File: config.mk
export PLATFORM = ihp-sg13g2
export DESIGN_NAME = nios_system_onchip_mem_stream_reader_flat
export DESIGN_NICKNAME = d
export VERILOG_FILES = /design/src/rtl/nios_system_onchip_mem_stream_reader_if.sv /design/src/rtl/nios_system_onchip_mem_stream_reader.sv /design/src/flat_wrapper.sv
export SDC_FILE = /design/constraint.sdc
export NUM_CORES = 1
export LEC_CHECK = 0
export ABC_AREA = 1
export BUFFER_PORTS_ARGS = -buffer_cell sg13g2_buf_2
export CORE_MARGIN = 20
export CORE_UTILIZATION = 50
export CTS_CLUSTER_DIAMETER = 150
export DETAILED_ROUTE_END_ITERATION = 8
export GPL_ROUTABILITY_DRIVEN = 1
export HOLD_SLACK_MARGIN = 0.12
export PLACE_DENSITY = 0.78
export SLEW_MARGIN = 20
export SYNTH_ARGS = -nofsm -noshare
export SYNTH_HDL_FRONTEND = slang
export SYNTH_SLANG_ARGS = --single-unit
export TNS_END_PERCENT = 30
File: constraint.sdc
create_clock -name clk -period 1.42 [get_ports clk]
set_clock_uncertainty 0.2 [all_clocks]
set_input_delay 0.071 -clock clk [delete_from_list [all_inputs] [get_ports clk]]
set_output_delay 0.071 -clock clk [all_outputs]
set_load 0.05 [all_outputs]
File: src/rtl/nios_system_onchip_mem_stream_reader_if.sv
// Bus bundle for the on-chip memory stream reader.
// Carries the Avalon-MM read-master signals toward the RAM s1 port and the
// valid/ready output stream toward the sink.
//   master : the reader (drives mem_* requests and the out_* stream)
//   slave  : the RAM plus stream sink (drives mem_readdata and out_ready)
interface nios_system_onchip_mem_stream_reader_if #(
  parameter int ADDR_W = 13,
  parameter int DATA_W = 16
);
  logic [ADDR_W-1:0]   mem_address;
  logic                mem_chipselect;
  logic                mem_write;
  logic [DATA_W/8-1:0] mem_byteenable;
  logic                mem_clken;
  logic [DATA_W-1:0]   mem_readdata;
  logic [DATA_W-1:0]   out_data;
  logic                out_valid;
  logic                out_ready;
  logic                out_last;

  modport master (
    output mem_address, mem_chipselect, mem_write, mem_byteenable, mem_clken,
    output out_data, out_valid, out_last,
    input  mem_readdata, out_ready
  );

  modport slave (
    input  mem_address, mem_chipselect, mem_write, mem_byteenable, mem_clken,
    input  out_data, out_valid, out_last,
    output mem_readdata, out_ready
  );
endinterface

File: src/rtl/nios_system_onchip_mem_stream_reader.sv
// Avalon-MM read master that drains a block of words from the on-chip RAM
// (1-cycle read latency) and presents them as a valid/ready stream through a
// small FIFO, so reads run back-to-back while the sink keeps up.
// Ports:
//   clk, reset          : clock, asynchronous active-high reset
//   start, abort        : begin a transfer / cancel it and flush
//   base_addr, length   : first word address and word count (sampled on start)
//   busy, done          : transfer in progress / 1-cycle completion pulse
//   bus (master)        : mem_* read requests + mem_readdata, out_* stream
module nios_system_onchip_mem_stream_reader #(
  parameter int ADDR_W     = 13,
  parameter int DATA_W     = 16,
  parameter int FIFO_DEPTH = 4
) (
  input  logic              clk,
  input  logic              reset,
  input  logic              start,
  input  logic              abort,
  input  logic [ADDR_W-1:0] base_addr,
  input  logic [ADDR_W:0]   length,
  output logic              busy,
  output logic              done,
  nios_system_onchip_mem_stream_reader_if.master bus
);
  localparam int PTR_W = $clog2(FIFO_DEPTH);
  localparam int CNT_W = PTR_W + 1;

  typedef enum logic [1:0] {S_IDLE, S_ISSUE, S_DRAIN, S_DONE} state_t;

  state_t            state_q, state_d;
  logic [ADDR_W-1:0] addr_q, addr_d;
  logic [ADDR_W:0]   remaining_q, remaining_d;
  logic              inflight_q, inflight_d;
  logic              inflight_last_q, inflight_last_d;
  logic [PTR_W-1:0]  wr_ptr_q, wr_ptr_d, rd_ptr_q, rd_ptr_d;
  logic [CNT_W-1:0]  fifo_count_q, fifo_count_d;
  logic [DATA_W-1:0] fifo_data_q [FIFO_DEPTH];
  logic              fifo_last_q [FIFO_DEPTH];

  logic              issue, flush, push, pop, out_valid, head_last, credit;
  logic [CNT_W:0]    occupancy;

  // Buffered words plus the one possibly in flight must leave room for the
  // word this cycle's issue will return, since capture never stalls.
  assign occupancy = {1'b0, fifo_count_q} + {{CNT_W{1'b0}}, inflight_q};
  assign credit    = occupancy < (CNT_W+1)'(FIFO_DEPTH);
  assign out_valid = fifo_count_q != '0;
  assign head_last = fifo_last_q[rd_ptr_q];
  assign pop       = out_valid & bus.out_ready;
  assign push      = inflight_q & ~flush;

  always_comb begin
    state_d         = state_q;
    addr_d          = addr_q;
    remaining_d     = remaining_q;
    issue           = 1'b0;
    flush           = abort;
    case (state_q)
      S_IDLE: begin
        if (!abort && start) begin
          addr_d      = base_addr;
          remaining_d = length;
          state_d     = (length == '0) ? S_DONE : S_ISSUE;
        end
      end
      S_ISSUE: begin
        if (abort) begin
          state_d = S_IDLE;
        end else if (credit) begin
          issue       = 1'b1;
          addr_d      = addr_q + ADDR_W'(1);
          remaining_d = remaining_q - (ADDR_W+1)'(1);
          if (remaining_q == (ADDR_W+1)'(1)) state_d = S_DRAIN;
        end
      end
      S_DRAIN: begin
        if (abort) state_d = S_IDLE;
        else if (pop && head_last) state_d = S_DONE;
      end
      default: state_d = S_IDLE;
    endcase

    inflight_d      = issue;
    inflight_last_d = issue && (remaining_q == (ADDR_W+1)'(1));

    wr_ptr_d     = wr_ptr_q;
    rd_ptr_d     = rd_ptr_q;
    fifo_count_d = fifo_count_q;
    if (flush) begin
      wr_ptr_d     = '0;
      rd_ptr_d     = '0;
      fifo_count_d = '0;
    end else begin
      if (push) wr_ptr_d = wr_ptr_q + PTR_W'(1);
      if (pop)  rd_ptr_d = rd_ptr_q + PTR_W'(1);
      case ({push, pop})
        2'b10:   fifo_count_d = fifo_count_q + CNT_W'(1);
        2'b01:   fifo_count_d = fifo_count_q - CNT_W'(1);
        default: fifo_count_d = fifo_count_q;
      endcase
    end
  end

  always_ff @(posedge clk or posedge reset) begin
    if (reset) begin
      state_q         <= S_IDLE;
      addr_q          <= '0;
      remaining_q     <= '0;
      inflight_q      <= 1'b0;
      inflight_last_q <= 1'b0;
      wr_ptr_q        <= '0;
      rd_ptr_q        <= '0;
      fifo_count_q    <= '0;
    end else begin
      state_q         <= state_d;
      addr_q          <= addr_d;
      remaining_q     <= remaining_d;
      inflight_q      <= inflight_d;
      inflight_last_q <= inflight_last_d;
      wr_ptr_q        <= wr_ptr_d;
      rd_ptr_q        <= rd_ptr_d;
      fifo_count_q    <= fifo_count_d;
    end
  end

  // FIFO storage needs no reset: entries are only visible through out_valid.
  always_ff @(posedge clk) begin
    if (push) begin
      fifo_data_q[wr_ptr_q] <= bus.mem_readdata;
      fifo_last_q[wr_ptr_q] <= inflight_last_q;
    end
  end

  assign busy               = (state_q == S_ISSUE) || (state_q == S_DRAIN);
  assign done               = (state_q == S_DONE);
  assign bus.mem_address    = addr_q;
  assign bus.mem_chipselect = issue;
  assign bus.mem_write      = 1'b0;
  assign bus.mem_byteenable = '1;
  assign bus.mem_clken      = 1'b1;
  assign bus.out_valid      = out_valid;
  // Gate the head with valid so the stream reads zero whenever it is empty.
  assign bus.out_data       = out_valid ? fifo_data_q[rd_ptr_q] : '0;
  assign bus.out_last       = out_valid & head_last;
endmodule

File: src/flat_wrapper.sv
// flat-port wrapper written by rule: the top's interface ports become plain ports
module nios_system_onchip_mem_stream_reader_flat 
#(
  parameter int ADDR_W     = 13,
  parameter int DATA_W     = 16,
  parameter int FIFO_DEPTH = 4
)
  (clk, reset, start, abort, base_addr, length, busy, done, bus_mem_address, bus_mem_chipselect, bus_mem_write, bus_mem_byteenable, bus_mem_clken, bus_out_data, bus_out_valid, bus_out_last, bus_mem_readdata, bus_out_ready);
  nios_system_onchip_mem_stream_reader_if #(.ADDR_W(ADDR_W), .DATA_W(DATA_W)) bus_i ();
  input  logic clk;
  input  logic reset;
  input  logic start;
  input  logic abort;
  input  logic [ADDR_W-1:0] base_addr;
  input  logic [ADDR_W:0] length;
  output logic busy;
  output logic done;
  output wire logic [$bits(bus_i.mem_address)-1:0] bus_mem_address;
  output wire logic [$bits(bus_i.mem_chipselect)-1:0] bus_mem_chipselect;
  output wire logic [$bits(bus_i.mem_write)-1:0] bus_mem_write;
  output wire logic [$bits(bus_i.mem_byteenable)-1:0] bus_mem_byteenable;
  output wire logic [$bits(bus_i.mem_clken)-1:0] bus_mem_clken;
  output wire logic [$bits(bus_i.out_data)-1:0] bus_out_data;
  output wire logic [$bits(bus_i.out_valid)-1:0] bus_out_valid;
  output wire logic [$bits(bus_i.out_last)-1:0] bus_out_last;
  input wire logic [$bits(bus_i.mem_readdata)-1:0] bus_mem_readdata;
  input wire logic [$bits(bus_i.out_ready)-1:0] bus_out_ready;
  assign bus_mem_address = bus_i.mem_address;
  assign bus_mem_chipselect = bus_i.mem_chipselect;
  assign bus_mem_write = bus_i.mem_write;
  assign bus_mem_byteenable = bus_i.mem_byteenable;
  assign bus_mem_clken = bus_i.mem_clken;
  assign bus_out_data = bus_i.out_data;
  assign bus_out_valid = bus_i.out_valid;
  assign bus_out_last = bus_i.out_last;
  assign bus_i.mem_readdata = bus_mem_readdata;
  assign bus_i.out_ready = bus_out_ready;
  nios_system_onchip_mem_stream_reader #(.ADDR_W(ADDR_W), .DATA_W(DATA_W), .FIFO_DEPTH(FIFO_DEPTH)) u_core (.clk(clk), .reset(reset), .start(start), .abort(abort), .base_addr(base_addr), .length(length), .busy(busy), .done(done), .bus(bus_i));
endmodule
==> Yosys cells after proc, flatten, opt, wreduce, memory -nomap -nowiden <==
Memories as Yosys holds them, arrays and structs flattened.
Cells that the tools add are included.
Widths: inputs -> output; s select.
{ "classes": {"div_mod_pow": 0, "order_cmp": 1, "bitwise_logic": 4, "mul": 0, "addsub": 7, "mux": 28, "n_reduce_logical": 14, "shift": 0, "eq_ne": 12} }
{ "ops": {"columns": ["operator", "count"], "rows": [
  ["$mux 14", 3],
  ["$mux 13", 3],
  ["$pmux 14 s2", 1],
  ["$pmux 13 s2", 1],
  ["$mux 2", 11],
  ["$mux 16", 1],
  ["$eq 14x1->1 const B", 1],
  ["$logic_not 14->1", 1],
  ["$sub 14x1->14 const B", 1],
  ["$add 13x1->13 const B", 1],
  ["$ne 3x2->1 const B", 3],
  ["$reduce_and 4->1", 2],
  ["$eq 2x2->1 const B", 3],
  ["$pmux 2 s3", 1],
  ["$pmux 3 s2", 1],
  ["$reduce_bool 2->1", 3],
  ["$reduce_bool 3->1", 2],
  ["$mux 1", 5],
  ["$add 2x1->2 const B", 2],
  ["$add 3x1->4", 1],
  ["$eq 2x1->1 const B", 2],
  ["$lt 4x3->1 const B", 1],
  ["$ne 2x1->1 const B", 2],
  ["$add 3x1->3 const B", 1],
  ["9 further kinds", 13]
]} }
{ "totals": {"output_inout_bits": 38, "n_memories": 2, "mem_bits_ro": 0, "mem_bits_rw": 68, "latchBits": 0, "register_bits": 38} }
{ "mem_list": {"columns": ["memory", "depth", "width", "rd", "rd_clocked_by_memory_dff", "wr", "line_no", "text"], "rows": [
  ["u_core.fifo_data_q", 4, 16, 1, 0, 1, "nios_system_onchip_mem_stream_reader.sv:37", "logic [DATA_W-1:0] fifo_data_q [FIFO_DEPTH];"],
  ["u_core.fifo_last_q", 4, 1, 1, 0, 1, "nios_system_onchip_mem_stream_reader.sv:38", "logic fifo_last_q [FIFO_DEPTH];"]
]} }

==> Longest topological paths before layout <==
Gate-level depths: netlist of the first run.
{ "depth": {"word_depth": 6, "mapped_depth": 13, "mapped_depth_nobuf": 12} }

==> Least setup slack after synthesis of the first run <==
OpenSTA, ideal clock, no wires.
{ "synth_timing": {"kind": "reg-to-reg", "start": "register u_core.addr_q[1], in the netlist u_core.bus.mem_address[1]", "end": "register u_core.addr_q[12], in the netlist u_core.bus.mem_address[12]", "n_path_buf": 0, "setup_ns": 0.119, "slack_ns": -0.157, "synth_period_minus_slack_ns": 1.577, "path_stages_with_launch": 10, "t_arrival_ns": 1.259, "path_cell_list": "dfrbpq_1 > nand3_1 > nor3_2 > nand4_1 > nor3_2 > nand3_1 > nand2_1 > nand3_1 > nand2_1 > nand2_2"} }
{ "synth_between": {"elab_chain_cells": 4} }
{ "synth_rtl": {"columns": ["item", "line_no", "text"], "rows": [
  ["start: declaration", "nios_system_onchip_mem_stream_reader.sv:31", "logic [ADDR_W-1:0] addr_q, addr_d;"],
  ["start signal: assignment", "nios_system_onchip_mem_stream_reader.sv:116", "addr_q <= addr_d;"],
  ["$add 13x1->13", "nios_system_onchip_mem_stream_reader.sv:71", "addr_d = addr_q + ADDR_W'(1);"],
  ["$mux 13", "nios_system_onchip_mem_stream_reader.sv:69", "end else if (credit) begin"],
  ["$mux 13", "nios_system_onchip_mem_stream_reader.sv:67", "if (abort) begin"],
  ["$pmux 13 s2", "nios_system_onchip_mem_stream_reader.sv:58", "case (state_q)"]
]} }
Every way passes these cells. The select of a mux whose other input is x is not followed.
A chain may end at the register's enable or synchronous reset.

==> Worst setup path after layout of the first run <==
{ "layout_timing": {"start": "register u_core.inflight_q", "end": "memory u_core.fifo_data_q[1][15]"} }
{ "layout_between": {"elab_chain_cells": 3} }
{ "layout_rtl": {"columns": ["item", "line_no", "text"], "rows": [
  ["start: declaration", "nios_system_onchip_mem_stream_reader.sv:33", "logic inflight_q, inflight_d;"],
  ["start signal: assignment", "nios_system_onchip_mem_stream_reader.sv:118", "inflight_q <= inflight_d;"],
  ["$and 1x1->1", "nios_system_onchip_mem_stream_reader.sv:50", "assign push = inflight_q & ~flush;"],
  ["$mux 1", "nios_system_onchip_mem_stream_reader.sv:128", "if (push) begin"],
  ["$mux 1 (implied by the code)", "nios_system_onchip_mem_stream_reader.sv:129", "fifo_data_q[wr_ptr_q] <= bus.mem_readdata;"],
  ["end: declaration", "nios_system_onchip_mem_stream_reader.sv:37", null]
]} }
Every way passes these cells.

==> results by group, run 1 <==
Synth
  – Synth area leader: dfrbpq_1
  – Yosys reg bits: 106
  – Yosys cell types: 28
  – Mapped Cells: 662
  – Most used flip-flop cell after synthesis: dfrbpq_1
  – Synth top area share: 53.04%
  – Average size of a mapped cell: 14.79 um2
  – List of most frequent post-synthesis cells: o21ai_1, nand2_1, dfrbpq_1
  – Mapped Area: 0.009791 mm2
  – Largest cells by area after synthesis: dfrbpq_1, o21ai_1, nand2_1, a21oi_1, inv_1
  – Register area share after synthesis: 53.04%
  – Yosys warns: 1
  – Count leader, synth: o21ai_1

Detailed routing
  – Metal4 wire length: 3.071 mm
  – Drt first pass iters: 5
  – DR DRC count: 0
  – DR WL Metal3: 10.48 mm
  – Post-DRT Antenna Nets: 0
  – DR top layer: Metal5
  – Via density per instance: 6.196
  – Iter 0 DRT Violations: 577
  – Length of routed wiring on Metal2: 15.36 mm
  – Drt total wl: 28.97 mm
  – Vias: 6456
  – Average wire per standard cell: 27.80 um

Placement
  – Placer Congestion: 0.5354
  – HPWL Detailed: 15.43 mm
  – Area after DPL: 0.01134 mm2
  – Port bufs: 81
  – Pre-CTS setup slack: -0.04012 ns

Clock network
  – Clk root buf: buf_8
  – Max H-tree Level: 4
  – Number of CTS-inserted buffers: 17
  – Reg clk slew, reported paths: 0.03 ns
  – Clock sinks: 106
  – Clock Latency Late Sink: 0.29 ns
  – CTS tree: done
  – Clk buf depth: 2

Critical path
  – FF-to-FF setup slack: -0.11 ns
  – Critical Path Sink Type: flip-flop
  – Setup crit start kind: flip-flop
  – CP bufs+invs: 3
  – Slowest cell on crit path: dlygate4sd3_1
  – Setup CP Type: reg -> reg
  – WP data required: 1.36 ns
  – Worst-path cell chain: nand2_2 > inv_1 > nand3_1 > buf_4 > dlygate4sd3_1 > o21ai_1
  – Reg2Reg Depth: 6
  – Critical R2R Launch: u_core.inflight_q$_DFF_PP0_
  – CP peak stage delay: 0.38 ns
  – Arrival @ worst endpoint: 1.47 ns
  – Reg2Reg Capture Point: u_core.fifo_data_q[1][15]$_DFFE_PP_
  – Critical path's top delay family: buffers and inverters
  – Max FO, Critical Path: 7

Die
  – Initial core utilization: 51.51%
  – I/O pin count: 86
  – Die X: 179.9 um
  – Num rows: 36
  – Die height: 179.9 um
  – Tap Cells: 0
  – Die ar.: 0.03237 mm2
  – Core area: 0.01901 mm2

Timing
  – Slew headroom: 89.37%
  – Fmax: 651.8 MHz
  – Final Slew Violations: 0
  – Period minus WS final: 1.534 ns
  – Final Hold Vio Count: 0
  – Worst-margin pin slew: 0.2666 ns
  – Final Cycle Share: 108.0%
  – Worst Slack Setup Final: -0.1142 ns
  – RSZ-0062 raised after global routing: true
  – Final setup viols: 25
  – Max-fanout violation count: 1
  – Hold Slack: 0.1202 ns

Min path
  – Hold path depth: 2
  – Worst Hold Class: reg -> reg
  – Worst Hold Endpoint: u_core.fifo_data_q[2][9]$_DFFE_PP_
  – Worst Hold Launch: u_core.fifo_data_q[2][9]$_DFFE_PP_

GRT
  – Pin count of the biggest net entering global routing: 17
  – Global-route usage over all layers: 10.69%
  – First-pass GRT wire length: 39.69 mm
  – Initial antenna violation count: 0
  – Vias in the first global route: 5909
  – GRT overflow: 0

Power
  – P_leak: 406.8 nW
  – Worst ir drop on vdd: 0.02150 V
  – PD cells: 947.2 mW/mm2
  – Total power: 14.36 mW

Finish
  – Area added between synthesis and finish: 54.80%
  – Nets: 1078
  – ANT cells: 0
  – Cell area after layout: 0.01516 mm2
  – Share of layout cells above drive strength 1: 20.06%

Status
  – Failing checks: max-fanout violations, negative setup slack
  – Status: finished with violations

Run
  – Max-cap violations: 0
## stage by stage
step,cells,utilization (%),setup TNS [ns]
floorplan,732,-,-0.07084
global placement,851,59.64,-0.05666
detailed placement,851,59.64,-0.3162
CTS,1010,76.73,-0.03043
global route,1042,79.73,-3.329
finish,1042,79.73,-0.8544
## timing repair
item	4_1_cts	5_1_grt
pin swaps	3	33
setup endpoints to repair	26	59
resized for setup	60	69
endpoints found under the hold margin	108	1
setup buffers	3	35
hold buffers	125	1
## how the worst max path moves through the flow
stage                                                   endpoint  slack [ns]                                   from  cells past startpoint
final                        u_core.fifo_data_q[1][15]$_DFFE_PP_       -0.11            u_core.inflight_q$_DFF_PP0_                      6
after global routing          u_core.remaining_q[12]$_DFFE_PP0P_       -0.14      u_core.remaining_q[7]$_DFFE_PP0P_                     11
after CTS                                        bus_out_data[1]       -0.01         u_core.rd_ptr_q[1]$_DFFE_PP0P_                      6
after detailed placement   u_core.bus.mem_address[8]$_DFFE_PP0P_       -0.04          u_core.state_q[0]$_DFFE_PP0P_                      9
after global placement                           bus_out_data[7]       -0.02     u_core.fifo_count_q[0]$_DFFE_PP0P_                      7
after floorplan           u_core.bus.mem_address[12]$_DFFE_PP0P_       -0.06  u_core.bus.mem_address[0]$_DFFE_PP0P_                      9
## final cells by class
| type | instances | area, um2 |
|---|---|---|
| Clock buffer | 25 | 807.4 |
| Sequential cell | 106 | 5213 |
| Clock inverter | 6 | 32.66 |
| Multi-Input combinational cell | 431 | 3923 |
| Timing Repair Buffer | 322 | 4193 |
| Tie cell | 72 | 522.5 |
| Fill cell | 649 | 3852 |
| Inverter | 80 | 464.5 |
## flip-flops by register name (all words and copies together) (netlist names)
| signal | flops |
|---|---|
| u_core.bus.mem_address | 13 |
| u_core.fifo_count_q | 3 |
| u_core.fifo_data_q | 64 |
| u_core.fifo_last_q | 4 |
| u_core.inflight_last_q | 1 |
| u_core.inflight_q | 1 |
| u_core.rd_ptr_q | 2 |
| u_core.remaining_q | 14 |
| u_core.state_q | 2 |
| u_core.wr_ptr_q | 2 |
## worst min-delay path, stage by stage (launching register included)
cell	delay (ns)
dfrbpq_1	0.18
nand2_1	0.05
o21ai_1	0.05
## kinds of logic (layout without fill, tap and decap cells)
logic type,Yosys count,count (layout),share of synthesized area [%]
buf+inv,123,433,8.451
flops,106,106,53.04
compound gates,197,197,18.59
other cells,2,72,0.1483
xor+xnor,2,2,0.2965
simple gates,232,232,19.48
## cell usage in the layout, fill, tap and decap left out, drive strengths merged, types with 4 or more instances in the layout
master and n:
buf 224, o21ai 125, dlygate4sd3 122, nand2 113, dfrbpq 106, inv 86
tiehi 71, a21oi 59, nand2b 37, nand3 31, nor2 30, a22oi 8
nor3 7, nor4 6, a21o 5, nand4 4
## report_power, final
part / switching (mW) / internal, mW
clock: 0.930 / 1.76
sequential: 0.414 / 5.37
combinational: 3.29 / 2.59
## layer usage
| metal | vias up | GRT usage (%) |
|---|---|---|
| Metal1 | 2944 | - |
| Metal3 | 468 | 14.42 |
| Metal2 | 3034 | 29.49 |
| Metal5 | - | 0 |
| Metal4 | 10 | 0.6640 |
Note: power is estimated with default switching activity, not from simulation.
==> run 2, diff against run 1 <==
- GPL_ROUTABILITY_DRIVEN: 1 -> not set
- PLACE_DENSITY: 0.78 -> 0.75
- RECOVER_POWER: not set -> 25
- clock period: 1.42 -> 1.5 ns (I/O delays scaled with it)
==> run 2 against run 1 <==
  * Global-route usage shrank 0.77 points
  * Design area shrank 2.9%
  * Hold slack worse by 0.0024 ns
  * The run still ends with max-fanout violations, negative setup slack unresolved
  * First-iteration DRC count fell by 30%
  * Critical path type is now in -> reg
  * Total power shrank 8.4%
  * Via count shrank 8.0%
  * Final cell count shrank 3.1%
  * Count of clock-buffer cells in the layout grew 1
  * Largest cell class unchanged
  * Sequential cell count did not move
==> results by group, run 2 (synthesized netlist as in run 1, its figures left out) <==
Status
  – Status: finished with violations
  – Failing checks: max-fanout violations, negative setup slack

Timing
  – Final Hold Vio Count: 0 (unchanged)
  – RSZ-0062 raised after global routing: true
  – Setup tns final: -0.06197 ns (+0.7924 ns)
  – Final setup viols: 2 (-92%)
  – Fmax: 646.2 MHz
  – Slew headroom: 89.75% (+0.38 points)
  – Worst-margin pin slew: 0.2570 ns (-0.009607 ns)
  – Final Slew Violations: 0 (unchanged)
  – Worst Slack Setup Final: -0.04750 ns (+0.06667 ns)
  – Final Cycle Share: 103.2%
  – Max-fanout violation count: 1 (unchanged)
  – Period minus WS final: 1.547 ns

Critical path
  – Max FO, Critical Path: 8 (+1)
  – Setup crit start kind: input pin
  – WP data required: 1.44 ns (+0.08 ns)
  – Arrival @ worst endpoint: 1.48 ns (about the same)
  – Setup CP Type: in -> reg
  – Critical Path Sink Type: flip-flop
  – Reg2Reg Depth: 10 (+4)
  – FF-to-FF setup slack: -0.01 ns (+0.10 ns)
  – Reg2Reg Capture Point: u_core.remaining_q[7]$_DFFE_PP0P_
  – Critical R2R Launch: u_core.remaining_q[1]$_DFFE_PP0P_

Finish
  – Share of layout cells above drive strength 1: 16.93% (-3.1 points)
  – Area added between synthesis and finish: 50.28%
  – Max reg flops: 64 (unchanged)
  – Largest Register: u_core.fifo_data_q
  – Most frequent cells in the layout: dlygate4sd3_1, o21ai_1, nand2_1
  – Nets: 1045 (-3.1%)
  – ANT cells: 0 (unchanged)
  – Commonest non-fill, non-tap cell in the layout: dlygate4sd3_1
  – Final Core Density: 77.41% (-2.3 points)

Die
  – Num rows: 36 (unchanged)
  – Die X: 179.9 um (unchanged)
  – Initial core utilization: 51.51% (unchanged)
  – Tap Cells: 0 (unchanged)
  – Die height: 179.9 um (unchanged)
  – Die ar.: 0.03237 mm2 (unchanged)
  – Core area: 0.01901 mm2 (unchanged)
  – I/O pin count: 86 (unchanged)

GRT
  – GRT overflow: 0 (unchanged)
  – Initial antenna violation count: 0 (unchanged)
  – First-pass GRT wire length: 36.70 mm (-7.5%)
  – Pin count of the biggest net entering global routing: 17 (unchanged)
  – Global-route usage over all layers: 9.917% (-0.77 points)
  – Vias in the first global route: 5607 (-5.1%)

Min path
  – Worst Hold Launch: u_core.bus.mem_address[2]$_DFFE_PP0P_
  – Worst Hold Endpoint: u_core.bus.mem_address[2]$_DFFE_PP0P_
  – Worst Hold Class: reg -> reg
  – Hold path depth: 2 (unchanged)

Detailed routing
  – Drt first pass iters: 5 (unchanged)
  – Via density per instance: 5.879 (-5.1%)
  – Vias: 5938 (-8.0%)
  – Post-DRT Antenna Nets: 0 (unchanged)
  – Average wire per standard cell: 25.12 um (-9.6%)
  – Drt total wl: 25.37 mm (-12%)
  – DR DRC count: 0 (unchanged)
  – Iter 0 DRT Violations: 405 (-30%)

Power
  – P_leak: 416.8 nW (+2.5%)
  – Total power: 13.15 mW (-8.4%)
  – PD cells: 893.9 mW/mm2 (-5.6%)
  – Worst ir drop on vdd: 0.01289 V (-40%)

Run
  – Max-cap violations: 0 (unchanged)

Placement
  – Port bufs: 81 (unchanged)
  – Placer Congestion: 0.5307 (-0.88%)
  – HPWL Detailed: 15.26 mm (-1.1%)

Clock network
  – Number of CTS-inserted buffers: 17 (unchanged)
  – Clk buf depth: 2 (unchanged)
  – Clock Latency Late Sink: 0.30 ns (about the same)
  – CTS tree: done
  – Reg clk slew, reported paths: 0.03 ns (about the same)
  – Max H-tree Level: 4 (unchanged)
  – Clock sinks: 106 (unchanged)
  – Clk root buf: buf_8
## run 2: cell count changes in the layout (fill, tap and decap cells not counted), sizes merged
cell         before  now
dlygate4sd3     122  127
buf             224  188
dlygate4sd2       1    0
## run 2: report_power, final
group | total, mW | internal [mW] | switching [mW]
logic | 5.18 | 2.26 | 2.92
registers | 5.43 | 5.07 | 0.357
clock network | 2.55 | 1.68 | 0.874
total | 13.2 | 9.00 | 4.15
## run 2: how the worst max path moves through the flow
stage                                                   from                                   to  slack (ns)  cells after the start
after global placement     u_core.remaining_q[1]$_DFFE_PP0P_   u_core.remaining_q[12]$_DFFE_PP0P_        0.09                     10
final                                                  abort  u_core.fifo_data_q[0][14]$_DFFE_PP_       -0.05                      8
after detailed placement   u_core.remaining_q[1]$_DFFE_PP0P_   u_core.remaining_q[12]$_DFFE_PP0P_        0.01                     10
after floorplan           u_core.fifo_count_q[0]$_DFFE_PP0P_   u_core.fifo_count_q[2]$_DFFE_PP0P_       -0.03                     12
after global routing                                   abort  u_core.fifo_data_q[0][14]$_DFFE_PP_       -0.18                      8
after CTS                     u_core.rd_ptr_q[0]$_DFFE_PP0P_                      bus_out_data[6]       -0.01                      7
## run 2: repair_timing
action | CTS | global route
pin swaps | 0 | 15
endpoints found under the hold margin | 122 | 0
setup endpoints to repair | 17 | 38
gates resized for setup | 55 | 44
setup buffers | 0 | 17
hold buffers | 127 | 0
## run 2: worst max-delay path, cell delays in order
cell and delay [ns]:
buf_1 0.09, inv_1 0.06, dlygate4sd3_1 0.40, nand2_1 0.11, nor2_1 0.14, nand2_1 0.24, buf_2 0.19, o21ai_1 0.17
## run 2: cell type report
| cell class | count | area (um2) |
|---|---|---|
| Sequential cell | 106 | 5204 |
| Inverter | 80 | 460.9 |
| Fill cell | 714 | 4295 |
| Clock inverter | 6 | 32.66 |
| Tie cell | 72 | 522.5 |
| Clock buffer | 26 | 814.7 |
| Multi-Input combinational cell | 431 | 3906 |
| Timing Repair Buffer | 289 | 3772 |
## run 2: layer usage
| metal | up-vias | track usage (%) | wire length (um) |
|---|---|---|---|
| Metal5 | - | 0 | 17 |
| Metal4 | 2 | 0.4238 | 1996 |
| Metal3 | 288 | 13.94 | 9667 |
| Metal2 | 2785 | 26.84 | 13690 |
| Metal1 | 2863 | - | - |
## run 2: stage by stage
stage,cells,hold WS (ns),instance area (um2),worst slack (ns)
floorplan,732,-0.01901,10300,-0.02603
global placement,835,0.05175,11170,0.08852
detailed placement,835,0.04961,11170,0.01467
CTS,994,0.1207,14400,-0.01441
global route,1010,0.1297,14710,-0.1796
finish,1010,0.1177,14710,-0.04750
